===== config.mk =====
export PLATFORM = asap7
export DESIGN_NAME = product_accumulator
export DESIGN_NICKNAME = d
export VERILOG_FILES = /design/src/rtl/mac_pkg.sv /design/src/rtl/product_accumulator_acc_add.sv /design/src/rtl/product_accumulator.sv
export SDC_FILE = /design/constraint.sdc
export NUM_CORES = 1
export LEC_CHECK = 0
export BUFFER_PORTS_ARGS = -buffer_cell BUFx4_ASAP7_75t_R
export CORE_MARGIN = 1
export CORE_UTILIZATION = 50
export CORNER = WC
export CTS_BUF_LIST = BUFx4_ASAP7_75t_R
export DETAILED_ROUTE_END_ITERATION = 8
export PLACE_DENSITY = 0.83
export SLEW_MARGIN = 10
export SYNTH_ARGS = -nofsm -noshare
export SYNTH_HDL_FRONTEND = slang
export SYNTH_SLANG_ARGS = --single-unit

===== constraint.sdc =====
# times in ps, capacitances in fF
create_clock -name clk -period 410 [get_ports clk]
set_input_delay 61.5 -clock clk [delete_from_list [all_inputs] [get_ports clk]]
set_output_delay 61.5 -clock clk [all_outputs]
set_load 5 [all_outputs]

===== src/rtl/mac_pkg.sv =====
// Shared types and default sizing for the product accumulator.
// State encoding, default widths and the term-counter width derivation.
package mac_pkg;

    typedef enum logic {
        ST_ACC  = 1'b0,
        ST_DONE = 1'b1
    } state_e;

    localparam int DEF_PROD_W = 8;
    localparam int DEF_ACC_W  = 10;
    localparam int DEF_LEN    = 8;

    // Counter must represent every value from 0 up to and including len.
    function automatic int cnt_width(input int len);
        return $clog2(len + 1);
    endfunction

endpackage


===== src/rtl/product_accumulator_acc_add.sv =====
// Combinational accumulate step: ACC_W+1 adder with a sticky overflow flag.
// Defining SATURATE_EN clamps the sum to all-ones once overflow has occurred.
module acc_add
    import mac_pkg::*;
#(
    parameter int PROD_W = DEF_PROD_W,
    parameter int ACC_W  = DEF_ACC_W
) (
    input  logic [ACC_W-1:0]  acc_i,
    input  logic [PROD_W-1:0] prod_i,
    input  logic              ovf_i,
    output logic [ACC_W-1:0]  sum_o,
    output logic              ovf_o
);

    logic [ACC_W:0] sum_full;

    assign sum_full = {1'b0, acc_i} + {{(ACC_W + 1 - PROD_W){1'b0}}, prod_i};
    assign ovf_o    = sum_full[ACC_W] | ovf_i;

    always_comb begin
        sum_o = sum_full[ACC_W-1:0];
`ifdef SATURATE_EN
        // Once the vector has overflowed it stays pinned at full scale.
        if (ovf_o) begin
            sum_o = {ACC_W{1'b1}};
        end
`else
        sum_o = sum_full[ACC_W-1:0];
`endif
    end

endmodule


===== src/rtl/product_accumulator.sv =====
// Sums a stream of unsigned products into a dot-product result with valid/ready
// on both sides. Saturating behaviour is selected with SATURATE_EN (see acc_add).
module product_accumulator
    import mac_pkg::*;
#(
    parameter int PROD_W = DEF_PROD_W,
    parameter int ACC_W  = DEF_ACC_W,
    parameter int LEN    = DEF_LEN,
    parameter int CNT_W  = cnt_width(LEN)
) (
    input  logic              clk,
    input  logic              rst,
    input  logic              in_valid,
    output logic              in_ready,
    input  logic [PROD_W-1:0] in_prod,
    input  logic              in_last,
    output logic              out_valid,
    input  logic              out_ready,
    output logic [ACC_W-1:0]  out_sum,
    output logic [CNT_W-1:0]  out_count,
    output logic              out_ovf
);

    localparam logic [CNT_W-1:0] LAST_CNT = CNT_W'(LEN - 1);
    localparam logic [CNT_W-1:0] CNT_ONE  = CNT_W'(1);

    state_e            state_q, state_d;
    logic [ACC_W-1:0]  acc_q, acc_d;
    logic [CNT_W-1:0]  cnt_q, cnt_d;
    logic              ovf_q, ovf_d;
    logic [ACC_W-1:0]  sum_q, sum_d;
    logic [CNT_W-1:0]  count_q, count_d;
    logic              ovfo_q, ovfo_d;

    logic              beat;
    logic              close;
    logic [ACC_W-1:0]  add_sum;
    logic              add_ovf;

    assign in_ready  = (state_q == ST_ACC);
    assign out_valid = (state_q == ST_DONE);
    assign out_sum   = sum_q;
    assign out_count = count_q;
    assign out_ovf   = ovfo_q;

    assign beat  = in_valid && in_ready;
    assign close = in_last || (cnt_q == LAST_CNT);

    acc_add #(
        .PROD_W (PROD_W),
        .ACC_W  (ACC_W)
    ) u_acc_add (
        .acc_i  (acc_q),
        .prod_i (in_prod),
        .ovf_i  (ovf_q),
        .sum_o  (add_sum),
        .ovf_o  (add_ovf)
    );

    always_ff @(posedge clk) begin
        if (rst) begin
            state_q <= ST_ACC;
            acc_q   <= '0;
            cnt_q   <= '0;
            ovf_q   <= 1'b0;
            sum_q   <= '0;
            count_q <= '0;
            ovfo_q  <= 1'b0;
        end else begin
            state_q <= state_d;
            acc_q   <= acc_d;
            cnt_q   <= cnt_d;
            ovf_q   <= ovf_d;
            sum_q   <= sum_d;
            count_q <= count_d;
            ovfo_q  <= ovfo_d;
        end
    end

    always_comb begin
        state_d = state_q;
        acc_d   = acc_q;
        cnt_d   = cnt_q;
        ovf_d   = ovf_q;
        sum_d   = sum_q;
        count_d = count_q;
        ovfo_d  = ovfo_q;

        case (state_q)
            ST_ACC: begin
                if (beat) begin
                    if (close) begin
                        // Result registers capture the total including this beat.
                        state_d = ST_DONE;
                        sum_d   = add_sum;
                        count_d = cnt_q + CNT_ONE;
                        ovfo_d  = add_ovf;
                        acc_d   = '0;
                        cnt_d   = '0;
                        ovf_d   = 1'b0;
                    end else begin
                        acc_d = add_sum;
                        cnt_d = cnt_q + CNT_ONE;
                        ovf_d = add_ovf;
                    end
                end
            end
            ST_DONE: begin
                if (out_ready) begin
                    state_d = ST_ACC;
                    acc_d   = '0;
                    cnt_d   = '0;
                    ovf_d   = 1'b0;
                end
            end
            default: begin
                state_d = ST_ACC;
            end
        endcase
    end

endmodule


==> results of run 1 <==
## power by group
| part | total (uW) | switching [uW] | internal, uW |
|---|---|---|---|
| combinational | 47.4 | 24.0 | 23.1 |
| clock | 46.1 | 24.6 | 21.6 |
| sequential | 77.5 | 2.27 | 75.2 |
## final cells by class
cell class | instances | area [um^2]
clock buffer | 6 | 0.6124
clock inverter | 2 | 0.1166
fill | 336 | 23.14
inverter | 40 | 1.808
multi-input combinational | 156 | 16.90
sequential | 31 | 9.040
tap | 56 | 1.633
timing repair buffer | 53 | 4.724
## sequential cells by signal, summed over array words and instances (netlist names)
| register | flops |
|---|---|
| out_valid | 1 |
| acc_q | 10 |
| out_ovf | 1 |
| out_sum | 10 |
| ovf_q | 1 |
| cnt_q | 4 |
| out_count | 4 |
## metal layers
| metal | up-vias | track usage (%) | share of wire (%) |
|---|---|---|---|
| M7 | - | 0 | 0 |
| M6 | 0 | 0 | 0 |
| M5 | 0 | 2.858 | 4.0 |
| M4 | 21 | 2.024 | 9.1 |
| M3 | 107 | 13.46 | 48 |
| M2 | 1179 | 15.81 | 39 |
| M1 | 900 | - | - |
## worst max-delay path: cells and delay by family, from the launching register on
| kind | cells | cell delay (ps) |
|---|---|---|
| simple gates | 2 | 99 |
| flops | 1 | 88 |
| fa+ha+maj | 3 | 136 |
| compound gates | 2 | 89 |
## layout by cell type, fill, tap and decap left out, drive strengths merged, types with 2 or more instances in the layout
cell type / instances
XNOR2: 12
INV: 42
OR3: 20
AND3: 11
OR4: 5
AOI21: 7
AO32: 2
OA211: 10
AND2: 10
OAI21: 3
AO22: 6
DFFHQN: 31
NAND2: 8
MAJ: 3
AND4: 4
NOR2: 16
AO21: 16
OA21: 11
XOR2: 2
BUF: 59
OR2: 2
## synthesized netlist by cell type (2+ instances only)
cell | instances | area share [%]
INVx1 | 38 | 5.6
DFFHQNx1 | 31 | 30
OR3x1 | 20 | 5.9
BUFx2 | 16 | 3.9
NOR2x1 | 16 | 4.7
AO21x1 | 15 | 4.4
AND3x1 | 11 | 3.2
OA21x2 | 11 | 3.8
AND2x2 | 10 | 2.9
OA211x2 | 10 | 3.9
XNOR2x2 | 10 | 5.4
NAND2x1 | 8 | 2.3
AOI21x1 | 7 | 2.7
AO22x1 | 6 | 2.6
BUFx3 | 4 | 1.2
OR4x1 | 4 | 1.4
AND4x1 | 3 | 1.0
BUFx6f | 3 | 1.5
MAJx2 | 3 | 1.3
OAI21x1 | 3 | 1.2
AO32x1 | 2 | 0.78
BUFx5 | 2 | 0.78
INVx2 | 2 | 0.39
XNOR2x1 | 2 | 1.2
XOR2x2 | 2 | 1.1
## final timing paths
kind	cells after the start	slack [ps]	startpoint	end
max	7	-27	acc_q[0]$_SDFFE_PP0P_	ovf_q$_SDFFE_PP0P_
min	3	37	out_ready	out_valid$_SDFF_PP0_
max reg2reg	7	-27	acc_q[0]$_SDFFE_PP0P_	ovf_q$_SDFFE_PP0P_
min reg2reg	1	92	out_ovf$_SDFFE_PP0P_	out_ovf$_SDFFE_PP0P_
## metrics by stage
stage                     util [%]  power, uW  worst slack (ps)
after floorplan                  -      117.4            -47.04
after global placement       58.32      126.6            -40.70
after detailed placement     58.32      127.0            -45.31
after CTS                    59.73      170.9            -24.91
after global routing         60.09      175.8            -43.32
final                        60.09      171.1            -27.46
## what timing repair did
item | in CTS | in global routing
gates resized for setup | 1 | 1
setup buffers | 1 | 2
setup endpoints to repair | 7 | 10
hold endpoints to repair | 0 | 0
pin swaps | 6 | 4
## logic make-up (layout without fill, tap and decap cells)
logic type | Yosys count | count (layout) | share of synthesized area (%)
buf+inv | 65 | 101 | 13.29
flops | 31 | 31 | 30.29
simple gates | 77 | 77 | 23.45
xor+xnor | 14 | 14 | 7.621
fa+ha+maj | 4 | 4 | 2.003
compound gates | 61 | 61 | 23.35
==> results.md, run 1 <==
- Outcome: finished with violations
- Failing checks: setup timing
- Final HPWL DP: 398.8 um
- Nets: 301
- VDD IR-drop max: 1.195 mV
- Cells after DPL: 333
- Crit-path max FO: 8
- Worst-Margin Slew: 165.2 ps
- M2 WL: 204 um
- Global-route wire length before repair: 874 um
- Worst Path Arrival: 491 ps
- Die Width: 9.725 um
- Vias in the first global route: 2039
- Post-synth top flop: DFFHQNx1
- CP Data Required Time: 463 ps
- Final setup margin: -27.46 ps
- Total track usage: 7.020%
- CP peak stage delay: 88 ps
- Tmin final: 437.5 ps
- Lkg Pwr: 0.4498 uW
- CTS H-tree lvls: 2
- Clk buf depth: 2
- Area grow syn2layout: 16.71%
- Total die area: 94.58 um^2
- Core Box Area: 57.97 um^2
- Post-synthesis cell count: 252
- Num CTS Buffers: 5
- Max-slew violations: 0
- Power Dens Cells: 4911 nW/um^2
- Type of origin of the critical path: flip-flop
- Final instance area: 34.83 um^2
- Post-Route Setup TNS: -124.4 ps
- Initial DRC count: 31
- Chip height: 9.725 um
- Diodes inserted: 0
- RSZ-0062 raised after global routing: yes
- Ys async rst share: 0%
- Routed wire length: 529 um
- DRT antenna net count: 0
- Avg Cell Area, Syn: 0.1184 um^2
- Worst Setup End Kind: flip-flop
- Final Cycle Share: 106.7%
- Hold crit path type: in -> reg
- Fin cells: 344
- Gpl congestion: 0.4936
- IO Count: 30
- FMAX: 2.286 GHz
- Setup Skew: 4.578 ps
- # rows: 28
- Hold slack: 36.86 ps
- Share of cells above drive strength 1: 41.32%
- Post-Synthesis Cell Area: 29.85 um^2
- DP Area: 33.81 um^2
- Clk sinks: 31
- Maxcap violations: 0
- TritonCTS clock tree: built
- Clk slew on worst S/H paths: 31 ps
- M3 WL post-DR: 255 um
- CP Cell Sequence: NOR2x1 -> FAx1 -> MAJx2 -> MAJx2 -> OA221x2 -> OR4x1 -> AOI21x1
- I/O Buffers: 29
- Final hold vios: 0
- Initial core utilization: 51.48%
- Clk root buf: BUFx4
- Via-per-instance ratio: 6.416
- DR WL/cell: 1.538 um
- Drt drc: 0
- Cts hold-fix bufs: 0
- Most frequent CP cell: MAJx2
- Yosys cell types: 38
- Detail Route M4 WL: 48 um
- Critical path class: reg -> reg
- Register area share after synthesis: 30.29%
- Flops & latches, synth: 31
- Synthesized Nets: 266
- Slew HR: 48.39%
- Syn. warnings: 1
- Remaining Overflow, GRT: 0
- Vias: 2207
- Number of detailed-route iterations in the first pass: 4
- Pin count of the biggest net entering global routing: 24
- Slowest cell on crit path: DFFHQNx1
- Final setup viols: 9
- Clock Latency Late Sink: 78 ps
Note: power is estimated with default switching activity, not from simulation.
==> run 2, diff against run 1 <==
--- a/config.mk
+++ b/config.mk
@@ -7,11 +7,11 @@
 export LEC_CHECK = 0
 export BUFFER_PORTS_ARGS = -buffer_cell BUFx4_ASAP7_75t_R
 export CORE_MARGIN = 1
-export CORE_UTILIZATION = 50
+export CORE_UTILIZATION = 54
 export CORNER = WC
 export CTS_BUF_LIST = BUFx4_ASAP7_75t_R
 export DETAILED_ROUTE_END_ITERATION = 8
-export PLACE_DENSITY = 0.83
+export PLACE_DENSITY = 0.88
 export SLEW_MARGIN = 10
 export SYNTH_ARGS = -nofsm -noshare
 export SYNTH_HDL_FRONTEND = slang
==> run 2 against run 1 <==
  * The flow still finishes with violations (setup timing)
  * Global-route usage is 0.58 points higher
  * Setup slack better by 4.9 ps
  * Clock skew is 0.58 ps higher
  * Die area decreased by 5.9%
  * Utilization rose by 4.4 points
  * Highest routed layer unchanged
==> results.md, run 2 (same netlist as run 1, synthesis figures left out) <==
- Power Dens Cells: 4854 nW/um^2 (-1.2%)
- Initial DRC count: 37 (+19%)
- Diodes inserted: 0 (unchanged)
- Final setup viols: 10 (+1)
- Critical path class: reg -> reg
- DRT antenna net count: 0 (unchanged)
- CTS H-tree lvls: 2 (unchanged)
- Fin cells: 343 (-0.29%)
- # rows: 27 (-3.6%)
- Core Box Area: 53.93 um^2 (-7.0%)
- Register-to-register setup slack: -23 ps (+5 ps)
- Clock power frac: 25.9% (-1.1 points)
- M2 WL: 194 um (-4.9%)
- Maxcap violations: 0 (unchanged)
- Type of origin of the critical path: flip-flop
- M4 Resource Use GR: 1.896% (-0.13 points)
- Worst-Margin Slew: 167.5 ps (+2.329 ps)
- Num CTS Buffers: 5 (unchanged)
- Final setup margin: -22.55 ps (+4.913 ps)
- Most common cell after layout, fill and taps aside: INVx1
- Vias in the first global route: 2151 (+5.5%)
- Tmin final: 432.5 ps (-4.913 ps)
- Most frequent CP cell: MAJx2
- Post-Route Setup TNS: -154.0 ps (-29.56 ps)
- Int Pwr: 117.4 uW (-2.0%)
- Final hold vios: 0 (unchanged)
- Clk sinks: 31 (unchanged)
- Gate power share: 28.2% (+0.5 points)
- Most frequent cells in the layout: INVx1 (36), BUFx4 (34), DFFHQNx1 (31), BUFx2 (22), OR3x1 (20)
- Detail Route M4 WL: 52 um (+8.3%)
- TritonCTS clock tree: built
- IO Count: 30 (unchanged)
- Worst Setup End Kind: flip-flop
- Total track usage: 7.599% (+0.58 points)
- Worst Path Arrival: 487 ps (-4 ps)
- Pin count of the biggest net entering global routing: 24 (unchanged)
- Setup Skew: 5.156 ps (+0.5779 ps)
- CP peak stage delay: 88 ps (about the same)
- Seq pwr share: 45.9% (+0.6 points)
- Final Cycle Share: 105.5% (-1.2 points)
- DR WL/cell: 1.531 um (-0.47%)
- Global Route M2 Usage: 16.28% (+0.46 points)
- Lkg Pwr: 0.4515 uW (+0.39%)
- I/O Buffers: 29 (unchanged)
- Switching share of power: 30.21% (+0.51 points)
- Family with the most delay on the worst path: adder cells
- Area grow syn2layout: 16.56%
- GR peak layer: M2
- Power, Total: 168.9 uW (-1.3%)
- Clk buf depth: 2 (unchanged)
- Slew HR: 47.66% (-0.73 points)
- Slowest cell on crit path: DFFHQNx1
- Remaining Overflow, GRT: 0 (unchanged)
- Share of cells above drive strength 1: 41.18% (-0.14 points)
- Chip height: 9.434 um (-3.0%)
- Initial core utilization: 55.34% (+3.9 points)
- Hold crit path type: in -> reg
- Total die area: 89.00 um^2 (-5.9%)
- Vias: 2172 (-1.6%)
- Number of detailed-route iterations in the first pass: 3 (-1)
- Outcome: finished with violations
- Clk root buf: BUFx4
- RSZ-0062 raised after global routing: yes
- Nets: 302 (+0.33%)
- Clock Latency Late Sink: 78 ps (about the same)
- Via-per-instance ratio: 6.332 (-1.3%)
- Final instance area: 34.79 um^2 (-0.13%)
- Global-route wire length before repair: 883 um (+1.0%)
- M3 usage: 15.80% (+2.3 points)
- Max-slew violations: 0 (unchanged)
- M3 WL post-DR: 262 um (+2.7%)
- VDD IR-drop max: 1.574 mV (+32%)
- FMAX: 2.312 GHz (+1.1%)
- Switching pwr: 51.02 uW (+0.39%)
- CP Data Required Time: 464 ps (about the same)
- Cts hold-fix bufs: 0 (unchanged)
- Cells after DPL: 330 (-0.90%)
- Crit-path max FO: 7 (-1)
- Final HPWL DP: 403.9 um (+1.3%)
- CP Cell Sequence: NOR2x1 -> FAx1 -> MAJx2 -> MAJx2 -> OA221x2 -> OR4x1 -> AOI21x1
- Failing checks: setup timing
- FILL cells: 282 (-16%)
- Drt drc: 0 (unchanged)
- Gpl congestion: 0.5061 (+2.5%)
- Die Width: 9.434 um (-3.0%)
- Routed wire length: 525 um (-0.76%)
- Bufs and invs on worst path: 0 (unchanged)
- Clk slew on worst S/H paths: 29 ps (-2 ps)
- DP Area: 33.68 um^2 (-0.39%)
-- run 2: cell count changes in the layout (fill, tap and decap cells not counted) --
cell | previous run | this run
BUFx3 | 1 | 3
BUFx2 | 23 | 22
BUFx4 | 35 | 34
INVx3 | 0 | 1
NAND2x1 | 7 | 8
NAND2x2 | 1 | 0
-- run 2: path summary, 6_finish.rpt --
path	start	end	cells after the start
setup / recovery	acc_q[0]$_SDFFE_PP0P_	ovf_q$_SDFFE_PP0P_	7
hold / removal	out_ready	out_valid$_SDFF_PP0_	3
setup reg to reg	acc_q[0]$_SDFFE_PP0P_	ovf_q$_SDFFE_PP0P_	7
hold reg to reg	out_ovf$_SDFFE_PP0P_	out_ovf$_SDFFE_PP0P_	1
-- run 2: cell type report --
cell class / instances / area (um^2) / area share (%)
multi-input combinational: 156 / 16.84 / 48.41
tap: 54 / 1.575 / 4.526
timing repair buffer: 54 / 4.826 / 13.87
clock buffer: 5 / 0.5103 / 1.467
clock inverter: 3 / 0.1895 / 0.5448
inverter: 40 / 1.808 / 5.197
sequential: 31 / 9.040 / 25.98
-- run 2: worst min-delay path: cells and delay by family --
family | cells | cell delay (ps)
AOI/OAI and AO/OA | 1 | 34
and+or+nand+nor | 1 | 13
buffers and inverters | 1 | 30
-- run 2: stage by stage --
step | util, % | hold slack [ps] | setup WS [ps]
final | 64.50 | 39.40 | -22.55
after global routing | 64.50 | 39.12 | -34.77
after CTS | 63.94 | 38.50 | -24.57
after detailed placement | 62.45 | 91.60 | -44.70
after global placement | 62.45 | 90.50 | -41.84
after floorplan | - | 86.08 | -47.04
-- run 2: timing repair --
action                                  in CTS  in global routing
cloned                                       0                  0
pin swaps                                    5                  3
setup buffers                                1                  4
gates resized for setup                      2                  0
endpoints found under the setup margin       6                  9
-- run 2: metal layers --
layer / part of all wire [%] / vias up
M1: - / 902
M2: 37 / 1141
M3: 50 / 110
M4: 9.9 / 19
M5: 3.0 / 0
M6: 0 / 0
M7: 0 / -
-- run 2: power by group through the flow --
| stage | Clock, uW | Combinational, uW | Sequential (uW) |
|---|---|---|---|
| after global routing | 46.2 | 49.7 | 77.7 |
| after floorplan | 0 | 37.5 | 79.9 |
| after CTS | 43.9 | 47.1 | 77.6 |
| after global placement | 0 | 46.1 | 80.1 |
| final | 43.7 | 47.6 | 77.5 |
| after detailed placement | 0 | 46.8 | 80.2 |
